<file path="src/rtl/mygo_chan_recv.sv">
// Receive endpoint for a lowered Go channel: turns a level receive request into one
// valid/ready handshake on the FIFO output. Optional timeout: MYGO_CHAN_RECV_TIMEOUT_EN.
module mygo_chan_recv #(
    parameter int WIDTH   = 32,
    parameter int TIMEOUT = 255,
    parameter int TO_BITS = $clog2(TIMEOUT + 1)
) (
    input  logic             clk,
    input  logic             rst_n,
    input  logic [WIDTH-1:0] ch_data,
    input  logic             ch_valid,
    output logic             ch_ready,
    input  logic             recv_req,
    output logic             recv_done,
    output logic [WIDTH-1:0] recv_data,
    output logic             recv_ok,
    output logic             busy,
    output logic [31:0]      recv_count,
    output logic [1:0]       dbg_state
);

    // Handshake: an element transfers on a rising edge where ch_valid and ch_ready are both 1.
    // ch_ready is a decode of the WAIT state only, so it never depends on ch_valid.
    typedef enum logic [1:0] {
        S_IDLE = 2'd0,
        S_WAIT = 2'd1,
        S_DONE = 2'd2
    } state_t;

    state_t           state_q, state_d;
    logic [WIDTH-1:0] data_q, data_d;
    logic             ok_q, ok_d;
    logic [31:0]      count_q, count_d;
    logic             handshake;
    logic             timeout_hit;

    assign handshake = (state_q == S_WAIT) && ch_valid;

`ifdef MYGO_CHAN_RECV_TIMEOUT_EN
    logic [TO_BITS-1:0] to_cnt_q, to_cnt_d;

    // Cleared while idle so it starts from zero on every entry to WAIT.
    always_comb begin
        to_cnt_d = to_cnt_q;
        if (state_q == S_IDLE) begin
            to_cnt_d = '0;
        end else if ((state_q == S_WAIT) && !handshake) begin
            to_cnt_d = to_cnt_q + TO_BITS'(1);
        end
    end

    assign timeout_hit = (state_q == S_WAIT) && !ch_valid &&
                         (to_cnt_q == TO_BITS'(TIMEOUT - 1));

    always_ff @(posedge clk or negedge rst_n) begin
        if (!rst_n) begin
            to_cnt_q <= '0;
        end else begin
            to_cnt_q <= to_cnt_d;
        end
    end
`else
    assign timeout_hit = 1'b0;
`endif

    always_comb begin
        state_d = state_q;
        data_d  = data_q;
        ok_d    = ok_q;
        count_d = count_q;
        case (state_q)
            S_IDLE: begin
                if (recv_req) begin
                    state_d = S_WAIT;
                end
            end
            S_WAIT: begin
                if (handshake) begin
                    data_d  = ch_data;
                    ok_d    = 1'b1;
                    count_d = count_q + 32'd1;
                    state_d = S_DONE;
                end else if (timeout_hit) begin
                    ok_d    = 1'b0;
                    state_d = S_DONE;
                end
            end
            S_DONE: begin
                state_d = S_IDLE;
            end
            default: begin
                state_d = S_IDLE;
            end
        endcase
    end

    always_ff @(posedge clk or negedge rst_n) begin
        if (!rst_n) begin
            state_q <= S_IDLE;
            data_q  <= '0;
            ok_q    <= 1'b0;
            count_q <= '0;
        end else begin
            state_q <= state_d;
            data_q  <= data_d;
            ok_q    <= ok_d;
            count_q <= count_d;
        end
    end

    assign ch_ready   = (state_q == S_WAIT);
    assign recv_done  = (state_q == S_DONE);
    assign busy       = (state_q != S_IDLE);
    assign recv_data  = data_q;
    assign recv_ok    = ok_q;
    assign recv_count = count_q;
    assign dbg_state  = state_q;

endmodule
</file>
<file path="config.mk">
export PLATFORM = asap7
export DESIGN_NAME = mygo_chan_recv
export DESIGN_NICKNAME = d
export VERILOG_FILES = /design/src/rtl/mygo_chan_recv.sv
export SDC_FILE = /design/constraint.sdc
export NUM_CORES = 1
export LEC_CHECK = 0
export ABC_AREA = 1
export BUFFER_PORTS_ARGS = -buffer_cell BUFx2_ASAP7_75t_R
export CAP_MARGIN = 5
export CORE_MARGIN = 1.2
export CORE_UTILIZATION = 53
export CORNER = WC
export CTS_CLUSTER_DIAMETER = 10
export DETAILED_ROUTE_END_ITERATION = 6
export HOLD_SLACK_MARGIN = 6.0
export PLACE_DENSITY_LB_ADDON = 0.05
export SKIP_LAST_GASP = 1
export SLEW_MARGIN = 0
export SYNTH_ARGS = -nofsm -noshare
export SYNTH_HDL_FRONTEND = slang
export SYNTH_SLANG_ARGS = --single-unit
</file>
<file path="constraint.sdc">
# times in ps, capacitances in fF
create_clock -name clk -period 725 [get_ports clk]
set_input_delay 217.5 -clock clk [delete_from_list [all_inputs] [get_ports clk]]
set_output_delay 217.5 -clock clk [all_outputs]
set_load 10 [all_outputs]
</file>
[Word-level counts from Yosys, hierarchy flattened]
Cells that the tools add are included.
Storage, ports and cells
  word-level logic and storage cells: 18
  bits of input ports: 36
  latch bits: 0
  memory bits (read-only): 0
  bits in writable memories: 0
  register bits: 67
  output and inout bits: 70
  memories: 0
Cells by class
  bitwise operators: 0
  shift operators: 0
  multiplexer cells: 4
  divide/modulo/power cells: 0
  magnitude comparators: 0
  add/subtract/negate cells: 1
  multiply operators: 0
  equal/unequal tests: 4
  reductions and logical operators: 5
Operators with widths (count)
  $add A32 B1 Y32 const B: 1
  $mux W2: 2
  $pmux W2 S2: 1
  $reduce_and A2 Y1: 2
  $eq A2 B1 Y1 const B: 1
  $eq A2 B2 Y1 const B: 1
  $logic_not A2 Y1: 1
  $ne A2 B1 Y1 const B: 1
  $ne A2 B2 Y1 const B: 1
  $reduce_bool A2 Y1: 1
  $logic_and A1 B1 Y1: 1
  $mux W1: 1

[Depth between registers and ports, before layout]
Gate-level depths: netlist of the first run.
  depth in word-level cells: 4
  gate-level depth with buffers: 7

[Worst setup path before layout of the first run]
OpenSTA, ideal clock, no wires.
  path type: register to output
  from: register state_q[1], in the netlist dbg_state[1]
  to: output ch_ready
  data required time: 507.5 ps
  data arrival time: 329.4 ps
  buffers on the path: 0
  stages on the path, launching flop included: 3
  path slack: 178.1 ps
  path through: DFFASRHQNx1 INVx1 NOR2x1
On the way
  cells in the longest elaborated chain, start to end: 1
Ends and longest elaborated chain
  from (decl): RTL line 30  | state_t state_q, state_d;
  from (signal assigned): RTL line 104  | state_q <= state_d;
  $eq A2 B1 Y1: RTL line 111  | assign ch_ready = (state_q == S_WAIT);
  to (decl): RTL line 12  | output logic ch_ready,
Every way passes these cells.

[Final worst setup path of the first run]
  from: register state_q[1], in the netlist dbg_state[1]
  to: output busy
On the way
  cells in the longest elaborated chain, start to end: 1
Ends and longest elaborated chain
  $reduce_bool A2 Y1: RTL line 113  | assign busy = (state_q != S_IDLE);
  to (decl): RTL line 17  | output logic busy,
Every way passes these cells.

==> results of run 1 <==
[stage by stage]
step / cell area, sq um / hold slack, ps / total power [uW]
2_1_floorplan: 56.3 / 78.2 / 306
3_3_place_gp: 65.8 / 86.8 / 346
3_5_place_dp: 65.8 / 85.4 / 348
4_1_cts: 67.6 / 85.2 / 403
5_1_grt: 67.6 / 86.9 / 413
6_report: 67.6 / 84.2 / 401
[layout make-up]
| cell class | count | area [sq um] | share of cell area (%) |
|---|---|---|---|
| flip-flops and latches | 67 | 25.4 | 37.6 |
| multi-input cells | 225 | 23.6 | 34.9 |
| repair buffers | 108 | 7.90 | 11.7 |
| inverters | 87 | 3.85 | 5.70 |
| tie cells | 67 | 2.93 | 4.34 |
| well taps | 72 | 2.10 | 3.11 |
| clock buffers | 11 | 1.06 | 1.58 |
| clock inverters | 5 | 0.714 | 1.06 |
[power by group]
group	switching [uW]	internal [uW]	leakage [uW]
Combinational	152	68.2	0.468
Clock	33.8	22.6	0.0256
Sequential	12.0	111	0.160
Total	198	202	0.654
[worst max-delay path by stage]
stage                  from       endpoint  slack (ps)
2_1_floorplan  dbg_state[1]       ch_ready         178
3_3_place_gp       ch_valid  recv_count[1]         153
3_5_place_dp       ch_valid  recv_count[1]         148
4_1_cts        dbg_state[1]           busy         150
5_1_grt        dbg_state[1]           busy         134
6_report       dbg_state[1]           busy         150
[kinds of logic (layout without fill, tap and decap cells)]
kind of cell / after synthesis / count (layout) / share of synthesized area, %
AO/OA/AOI/OAI: 43 / 43 / 7.53
XOR/XNOR: 23 / 23 / 6.90
buffers and inverters: 94 / 211 / 8.24
flip-flops: 67 / 67 / 47.5
other: 1 / 67 / 0.0818
AND/OR/NAND/NOR: 159 / 159 / 29.7
[sequential cells by signal, indices dropped and copies added (netlist names)]
| register | count |
|---|---|
| recv_count | 32 |
| recv_data | 32 |
| dbg_state | 2 |
| recv_ok | 1 |
[metal layers]
layer  share of wire [%]  vias to the layer above  global-route usage, %  wire (microns)
M2                    38                     1890                   19.3             391
M5                   6.7                        0                   3.70              69
M3                    43                      206                   15.2             441
M7                     0                        -                      0               0
M4                    12                       71                   3.35             123
M6                     0                        0                      0               0
M1                     -                     1431                      -               -
[Yosys cell counts (all sizes together) (5+ instances only)]
| cell | count |
|---|---|
| NAND3 | 13 |
| AND3 | 8 |
| DFFASRHQN | 67 |
| INV | 87 |
| AND2 | 34 |
| NOR3 | 8 |
| NAND2 | 35 |
| BUF | 7 |
| NOR2 | 60 |
| AOI21 | 5 |
| AO21 | 33 |
| XOR2 | 23 |
[critical path: stages, from the launching register on]
cell and delay [ps]:
DFFASRHQNx1 134, AND2x2 54, INVx1 14, BUFx2 57
[layout by cell type, fill, tap and decap left out, types with 2 or more instances in the layout]
| cell | n |
|---|---|
| AND2x2 | 34 |
| AOI21x1 | 5 |
| NAND2x2 | 2 |
| DFFASRHQNx1 | 67 |
| INVx3 | 2 |
| INVx1 | 85 |
| INVx5 | 2 |
| AO21x1 | 33 |
| NAND2x1 | 33 |
| XOR2x2 | 23 |
| OA21x2 | 3 |
| NOR2x1 | 59 |
| AND3x1 | 8 |
| NAND3x1 | 12 |
| BUFx3 | 2 |
| BUFx2 | 115 |
| TIEHIx1 | 67 |
| NOR3x1 | 7 |
| BUFx10 | 2 |
==> flow_summary.json, run 1 <==
{
  "drc": 0,
  "gp_congestion": 0.564,
  "final_nets": 601,
  "dr.pass1.iters": 4,
  "postLayoutCoreUtil_pct": 69.6,
  "htree_levels": 3,
  "overflow": 0,
  "io_buffers": 105,
  "critical_path_class": "flop to primary output",
  "dp_slack_ps": 148,
  "wl_per_cell_microns": 1.60,
  "layout_setup_ws_ps": 150,
  "cts_made_buffers": 9,
  "synth-async-reset-ratio_pct": 100,
  "critPathLaunchType": "flop",
  "min_from": "recv_ok",
  "timing.fmax_ghz": 1.74,
  "final-hold-violation-count": 0,
  "cp.arrival_ps": 358,
  "rsz0062_at_grt": "no",
  "die_y_microns": 12.4,
  "end_kind": "primary output",
  "setup_tns_ps": 0,
  "postCtsSetupBuffers": 0,
  "hold_path.class": "flop to flop",
  "dpl.cell_count": 626,
  "placement_rows": 36,
  "avgViaCountPerCell": 5.60,
  "synthFlopType": "DFFASRHQNx1",
  "cts.sinks": 67,
  "clock_latency_ps": 99,
  "leakage_uw": 0.654,
  "r2r-start": "dbg_state[1]",
  "syn_area_sq_um": 53.5,
  "period_share_pct": 79.4,
  "grt_pass1_wl_mm": 1.64,
  "ioPinCount": 106,
  "synth_cell_types": 24,
  "clock_skew_ps": 10.5,
  "postSynthCellCount": 387,
  "hold_depth": 1,
  "drt_iter0_markers": 82,
  "synth_top_area_cell": "DFFASRHQNx1",
  "avgSynthCellArea_sq_um": 0.138,
  "initial_core_util_pct": 55.0,
  "ys_seq_elements": 67,
  "cts_tree": "done",
  "stdcell_count": 642,
  "final_antenna_net_count": 0,
  "grt_usage_pct": 8.36,
  "first_global_vias": 3555,
  "ys_seq_area_share_pct": 47.5,
  "die_area_sq_um": 155,
  "slew_headroom_pct": 31.1,
  "ff2ff_setup_slack_ps": 259,
  "setup_viol": 0,
  "peakVddDrop_v": 0.00365,
  "rr_worst_depth": 4,
  "clkTransAtPathRegs_ps": 56,
  "powerDensity_nw_per_um2": 5930,
  "cts-root-buf": "BUFx2",
  "core_sq_um": 97.1,
  "dp.final_hpwl_microns": 822,
  "antenna_cells": 0,
  "synth_top_area_share_pct": 47.5,
  "cts_resized": 0,
  "worst_slew_pin_slew_ps": 221,
  "fillerInstances": 570,
  "vias": 3598,
  "grt_max_degree": 47,
  "holdPathEnd": "recv_ok",
  "ctsHoldBuffers": 0,
  "crit_path_max_fanout": 4,
  "drive_gt1_share_pct": 33.5,
  "ys_warn_count": 1,
  "required_ps": 507,
  "timing.final.crit_period_ps": 575,
  "die_w_microns": 12.4,
  "maxCapViolations": 0,
  "area_growth_pct": 26.4,
  "drt-total-wl_mm": 1.03,
  "synth_area_leaders": "DFFASRHQNx1 (48%), NOR2x1 (9.7%), INVx1 (7.0%)",
  "slew_viol_final": 0,
  "r2r_end": "recv_count[1]",
  "clockBufferDepth": 2,
  "status": "finished, final reports clean"
}
No activity file was read; power rests on OpenSTA's default activity.
==> run 2: changes to the inputs <==
--- a/config.mk
+++ b/config.mk
@@ -9,7 +9,7 @@
 export BUFFER_PORTS_ARGS = -buffer_cell BUFx2_ASAP7_75t_R
 export CAP_MARGIN = 5
 export CORE_MARGIN = 1.2
-export CORE_UTILIZATION = 53
+export CORE_UTILIZATION = 49
 export CORNER = WC
 export CTS_CLUSTER_DIAMETER = 10
 export DETAILED_ROUTE_END_ITERATION = 6
==> constraint.sdc (replaced) <==
# times in ps, capacitances in fF
create_clock -name clk -period 480 [get_ports clk]
set_input_delay 144 -clock clk [delete_from_list [all_inputs] [get_ports clk]]
set_output_delay 144 -clock clk [all_outputs]
set_load 10 [all_outputs]
==> flow_summary.json, run 2 (synthesis results as in run 1) <==
{
  "power_uw": 604,
  "p_int_uw": 308,
  "final_cell_mix": "BUFx2 (129), INVx1 (85), DFFASRHQNx1 (67), TIEHIx1 (67), NOR2x1 (59)",
  "slew_headroom_pct": 53.0,
  "clkTransAtPathRegs_ps": 53,
  "worst_slew_pin_slew_ps": 150,
  "p_clk_share_pct": 13.1,
  "cts_tree": "done",
  "die_w_microns": 12.8,
  "dr.pass1.iters": 3,
  "drc": 0,
  "slew_viol_final": 0,
  "p_seq_share_pct": 30.5,
  "ctsHoldBuffers": 0,
  "critical_path_class": "flop to primary output",
  "avgViaCountPerCell": 5.69,
  "core_sq_um": 106,
  "period_share_pct": 98.3,
  "grt_max_degree": 37,
  "drive_gt1_share_pct": 35.4,
  "die_area_sq_um": 165,
  "initial_core_util_pct": 50.2,
  "grt_pass1_wl_mm": 1.70,
  "swShare_pct": 48.9,
  "timing.final.crit_period_ps": 472,
  "crit_path_max_fanout": 3,
  "hold_slack_ps": 49.4,
  "peakVddDrop_v": 0.00702,
  "clockBufferDepth": 2,
  "powerDensity_nw_per_um2": 8770,
  "r2r_end": "recv_data[27]",
  "end_kind": "primary output",
  "grt_usage_pct": 8.10,
  "final-hold-violation-count": 0,
  "place_area_sq_um": 66.2,
  "leakage_uw": 0.686,
  "gp_congestion": 0.535,
  "comb_power_share_pct": 56.4,
  "cts-root-buf": "BUFx2",
  "cts.sinks": 67,
  "drt_iter0_markers": 45,
  "die_y_microns": 12.8,
  "ioPinCount": 106,
  "rr_worst_depth": 5,
  "final_area_sq_um": 68.8,
  "cp.arrival_ps": 328,
  "dp.final_hpwl_microns": 849,
  "clock_latency_ps": 96,
  "drt-total-wl_mm": 1.07,
  "status": "finished, final reports clean",
  "vias": 3773,
  "io_buffers": 105,
  "postLayoutCoreUtil_pct": 64.7,
  "rsz0062_at_grt": "yes",
  "final_common_cell": "BUFx2",
  "htree_levels": 3,
  "wl_per_cell_microns": 1.61,
  "setup_viol": 0,
  "area_growth_pct": 28.8,
  "overflow": 0,
  "timing.fmax_ghz": 2.12,
  "r2r-start": "dbg_state[1]",
  "maxCapViolations": 0,
  "final_nets": 618,
  "ff2ff_setup_slack_ps": 48,
  "placement_rows": 38,
  "first_global_vias": 3594,
  "cts_made_buffers": 9,
  "required_ps": 336,
  "critPathLaunchType": "flop",
  "clock_skew_ps": 8.34,
  "p_sw_uw": 295,
  "hold_path.class": "input port to async pin",
  "fillerInstances": 647,
  "antenna_cells": 0,
  "final_antenna_net_count": 0
}
run 2: how the worst max path moves through the flow:
stage | startpoint | endpoint
final | dbg_state[0] | ch_ready
after global routing | dbg_state[0] | ch_ready
after CTS | dbg_state[1] | recv_done
after detailed placement | ch_valid | recv_count[1]
after global placement | ch_valid | recv_count[1]
after floorplan | dbg_state[1] | ch_ready
run 2: stage by stage:
stage               worst slack (ps)  cells  setup TNS [ps]
detailed placement              16.9    633               0
finish                          8.21    663               0
global route                   -5.78    663           -7.10
CTS                             1.59    654               0
floorplan                       6.65    453               0
global placement                24.3    633               0
run 2: layer usage:
layer	vias up	GRT usage, %	wire, microns
M2	2050	18.6	422
M3	181	14.9	483
M7	-	0	0
M1	1465	-	-
M4	77	2.58	85
M5	0	4.09	77
M6	0	0	0
run 2: timing repair:
item	4_1_cts	5_1_grt
endpoints found under the setup margin	7	9
resized for setup	1	7
setup buffers	5	9
hold endpoints to repair	0	0
run 2: power by group through the flow:
| stage | combinational [uW] | clock [uW] | sequential, uW |
|---|---|---|---|
| 3_3_place_gp | 334 | 0 | 190 |
| 4_1_cts | 340 | 79.8 | 184 |
| 3_5_place_dp | 335 | 0 | 190 |
| 5_1_grt | 351 | 84.5 | 186 |
| 6_report | 341 | 79.1 | 184 |
| 2_1_floorplan | 274 | 0 | 188 |
run 2: worst max-delay path: stages, from the launching register on:
cell and delay, ps:
DFFASRHQNx1 121, BUFx2 45, NOR2x1 25, BUFx6f 40
run 2: area by class of cell:
type	count	area, sq um	share of cell area, %
tie	67	2.93	4.26
inverter	87	3.85	5.59
tap	76	2.22	3.22
timing repair buffer	125	9.39	13.6
clock inverter	3	0.248	0.360
clock buffer	13	1.18	1.72
multi-input combinational	225	23.6	34.3
sequential	67	25.4	36.9
==> run 3: changes to the inputs <==
--- a/config.mk
+++ b/config.mk
@@ -5,14 +5,14 @@
 export SDC_FILE = /design/constraint.sdc
 export NUM_CORES = 1
 export LEC_CHECK = 0
-export ABC_AREA = 1
 export BUFFER_PORTS_ARGS = -buffer_cell BUFx2_ASAP7_75t_R
 export CAP_MARGIN = 5
 export CORE_MARGIN = 1.2
-export CORE_UTILIZATION = 49
+export CORE_UTILIZATION = 53
 export CORNER = WC
 export CTS_CLUSTER_DIAMETER = 10
 export DETAILED_ROUTE_END_ITERATION = 6
+export GPL_ROUTABILITY_DRIVEN = 0
 export HOLD_SLACK_MARGIN = 6.0
 export PLACE_DENSITY_LB_ADDON = 0.05
 export SKIP_LAST_GASP = 1
==> constraint.sdc (replaced) <==
# times in ps, capacitances in fF
create_clock -name clk -period 435 [get_ports clk]
set_input_delay 130.5 -clock clk [delete_from_list [all_inputs] [get_ports clk]]
set_output_delay 130.5 -clock clk [all_outputs]
set_load 10 [all_outputs]
==> flow_summary.json, run 3 <==
{
  "io_buffers": 105,
  "initial_core_util_pct": 55.6,
  "place_area_sq_um": 60.1,
  "clkTransAtPathRegs_ps": 58,
  "synth_top_area_cell": "DFFASRHQNx1",
  "drc": 0,
  "final_common_cell": "BUFx2",
  "wl_m4_microns": 148,
  "final-hold-violation-count": 0,
  "die_area_sq_um": 137,
  "synth_top_area_share_pct": 55.5,
  "dp_slack_ps": -41.3,
  "dr.pass1.iters": 2,
  "setup_viol": 29,
  "wl_m2_microns": 335,
  "drt-total-wl_mm": 1.03,
  "leakage_uw": 0.650,
  "synthTopCellsByCount": "DFFASRHQNx1 (67), INVx1 (67), NOR2x1 (35), AO21x1 (33), XNOR2x2 (23)",
  "avgViaCountPerCell": 5.80,
  "synth_cell_types": 21,
  "layout_setup_ws_ps": -26.8,
  "clock_skew_ps": 10.2,
  "ys_warn_count": 1,
  "synth_area_leaders": "DFFASRHQNx1 (56%), XNOR2x2 (8.1%), NOR2x1 (6.7%)",
  "rr_worst_depth": 5,
  "die_w_microns": 11.7,
  "ys_seq_area_share_pct": 55.5,
  "area_growth_pct": 46.8,
  "timing.final.crit_period_ps": 462,
  "overflow": 0,
  "dp.final_hpwl_microns": 742,
  "violations": "negative setup slack",
  "critical_path_class": "flop to primary output",
  "drt_iter0_markers": 91,
  "final_cell_mix": "BUFx2 (128), DFFASRHQNx1 (67), TIEHIx1 (67)",
  "slew_viol_final": 0,
  "final_nets": 581,
  "cp.arrival_ps": 331,
  "m3_wirelength_microns": 481,
  "synthFlopType": "DFFASRHQNx1",
  "cts_tree": "done",
  "required_ps": 305,
  "critPathLaunchType": "flop",
  "maxCapViolations": 0,
  "ioPinCount": 106,
  "hold_path.class": "input port to async pin",
  "placement_rows": 33,
  "htree_levels": 3,
  "syn_area_sq_um": 45.7,
  "drive_gt1_share_pct": 46.4,
  "grt_usage_pct": 9.03,
  "end_kind": "primary output",
  "synth-async-reset-ratio_pct": 100,
  "avgSynthCellArea_sq_um": 0.152,
  "clock_latency_ps": 97,
  "timing.fmax_ghz": 2.17,
  "final_area_sq_um": 67.1,
  "postSynthCellCount": 301,
  "die_y_microns": 11.7,
  "worst_slew_pin_slew_ps": 131,
  "status": "complete, but fails checks",
  "antenna_cells": 0,
  "core_sq_um": 82.3,
  "grt_max_degree": 52,
  "powerDensity_nw_per_um2": 11500,
  "period_share_pct": 106,
  "ctsHoldBuffers": 0,
  "cts_made_buffers": 9,
  "first_global_vias": 3237,
  "clockBufferDepth": 2,
  "ys_seq_elements": 67,
  "peakVddDrop_v": 0.00450,
  "cts.sinks": 67,
  "rsz0062_at_grt": "yes",
  "slew_headroom_pct": 59.1,
  "grt_pass1_wl_mm": 1.58,
  "wl_per_cell_microns": 1.67,
  "cts-root-buf": "BUFx2",
  "final_antenna_net_count": 0,
  "vias": 3571,
  "crit_path_max_fanout": 3
}
-- run 3: changes by cell type after synthesis, moves of 8 or more --
| cell | before | now |
|---|---|---|
| NAND2x1 | 33 | 2 |
| AND2x2 | 34 | 4 |
| NOR2x1 | 59 | 35 |
| XNOR2x2 | 0 | 23 |
| XOR2x2 | 23 | 0 |
| INVx1 | 85 | 67 |
| OR4x1 | 1 | 15 |
| OR3x1 | 0 | 13 |
| NAND3x1 | 12 | 0 |
| OR2x2 | 0 | 8 |
-- run 3: repair_timing --
item	CTS	global route
pin swaps	11	9
setup buffers	15	21
setup endpoints to repair	44	51
gates cloned	1	0
resized for setup	83	44
-- run 3: where the power goes --
part,internal [uW],total [uW],switching [uW]
Sequential,197,228,31.2
Combinational,163,460,297
Clock,33.3,87.2,53.9
-- run 3: worst paths after layout --
check                               startpoint              to  slack, ps
worst max-delay path              dbg_state[1]            busy        -27
worst min-delay path                     rst_n  recv_count[25]         37
worst max register to register   recv_count[2]  recv_count[23]        -19
worst min register to register  recv_count[31]  recv_count[31]         98
max in group asynchronous                rst_n   recv_data[19]        271
min in group clk                    ch_data[4]    recv_data[4]         53
-- run 3: through the flow --
stage / hold WS (ps) / TNS (ps) / cells / total power (uW) / util, %
after floorplan: 102 / -369 / 367 / 550 / -
after global placement: 100 / -470 / 563 / 636 / 73.1
after detailed placement: 101 / -547 / 563 / 640 / 73.1
after CTS: 38.5 / -92.9 / 595 / 754 / 78.6
after global routing: 34.9 / -771 / 616 / 797 / 81.6
final: 36.7 / -244 / 616 / 775 / 81.6
-- run 3: cell type report --
class | instances | area (sq um)
flip-flops and latches | 67 | 25.4
multi-input cells | 156 | 16.8
repair buffers | 176 | 15.2
fillers | 385 | 15.1
inverters | 68 | 3.40
tie cells | 67 | 2.93
well taps | 66 | 1.92
clock buffers | 11 | 1.01
clock inverters | 5 | 0.437
-- run 3: worst max-delay path, cell delays in order (launching register included) --
cell	delay [ps]
DFFASRHQNx1	119
BUFx3	46
NAND2x1	28
BUFx6f	41
-- run 3: logic make-up (layout without fill, tap and decap cells) --
family / count (synthesis) / in the layout / share of synthesized area, %
other: 1 / 67 / 0.0957
AO/OA/AOI/OAI: 35 / 35 / 6.82
AND/OR/NAND/NOR: 90 / 91 / 18.5
buffers and inverters: 78 / 260 / 8.29
flip-flops: 67 / 67 / 55.5
XOR/XNOR: 30 / 30 / 10.7
-- run 3: per-layer routing --
layer  share of wire, %  track usage (%)  vias up
M1                    -                -     1355
M2                   32             20.1     1842
M3                   47             17.0      306
M4                   14             3.74       68
M5                  6.2             3.86        0
M6                    0                0        0
M7                    0                0        -
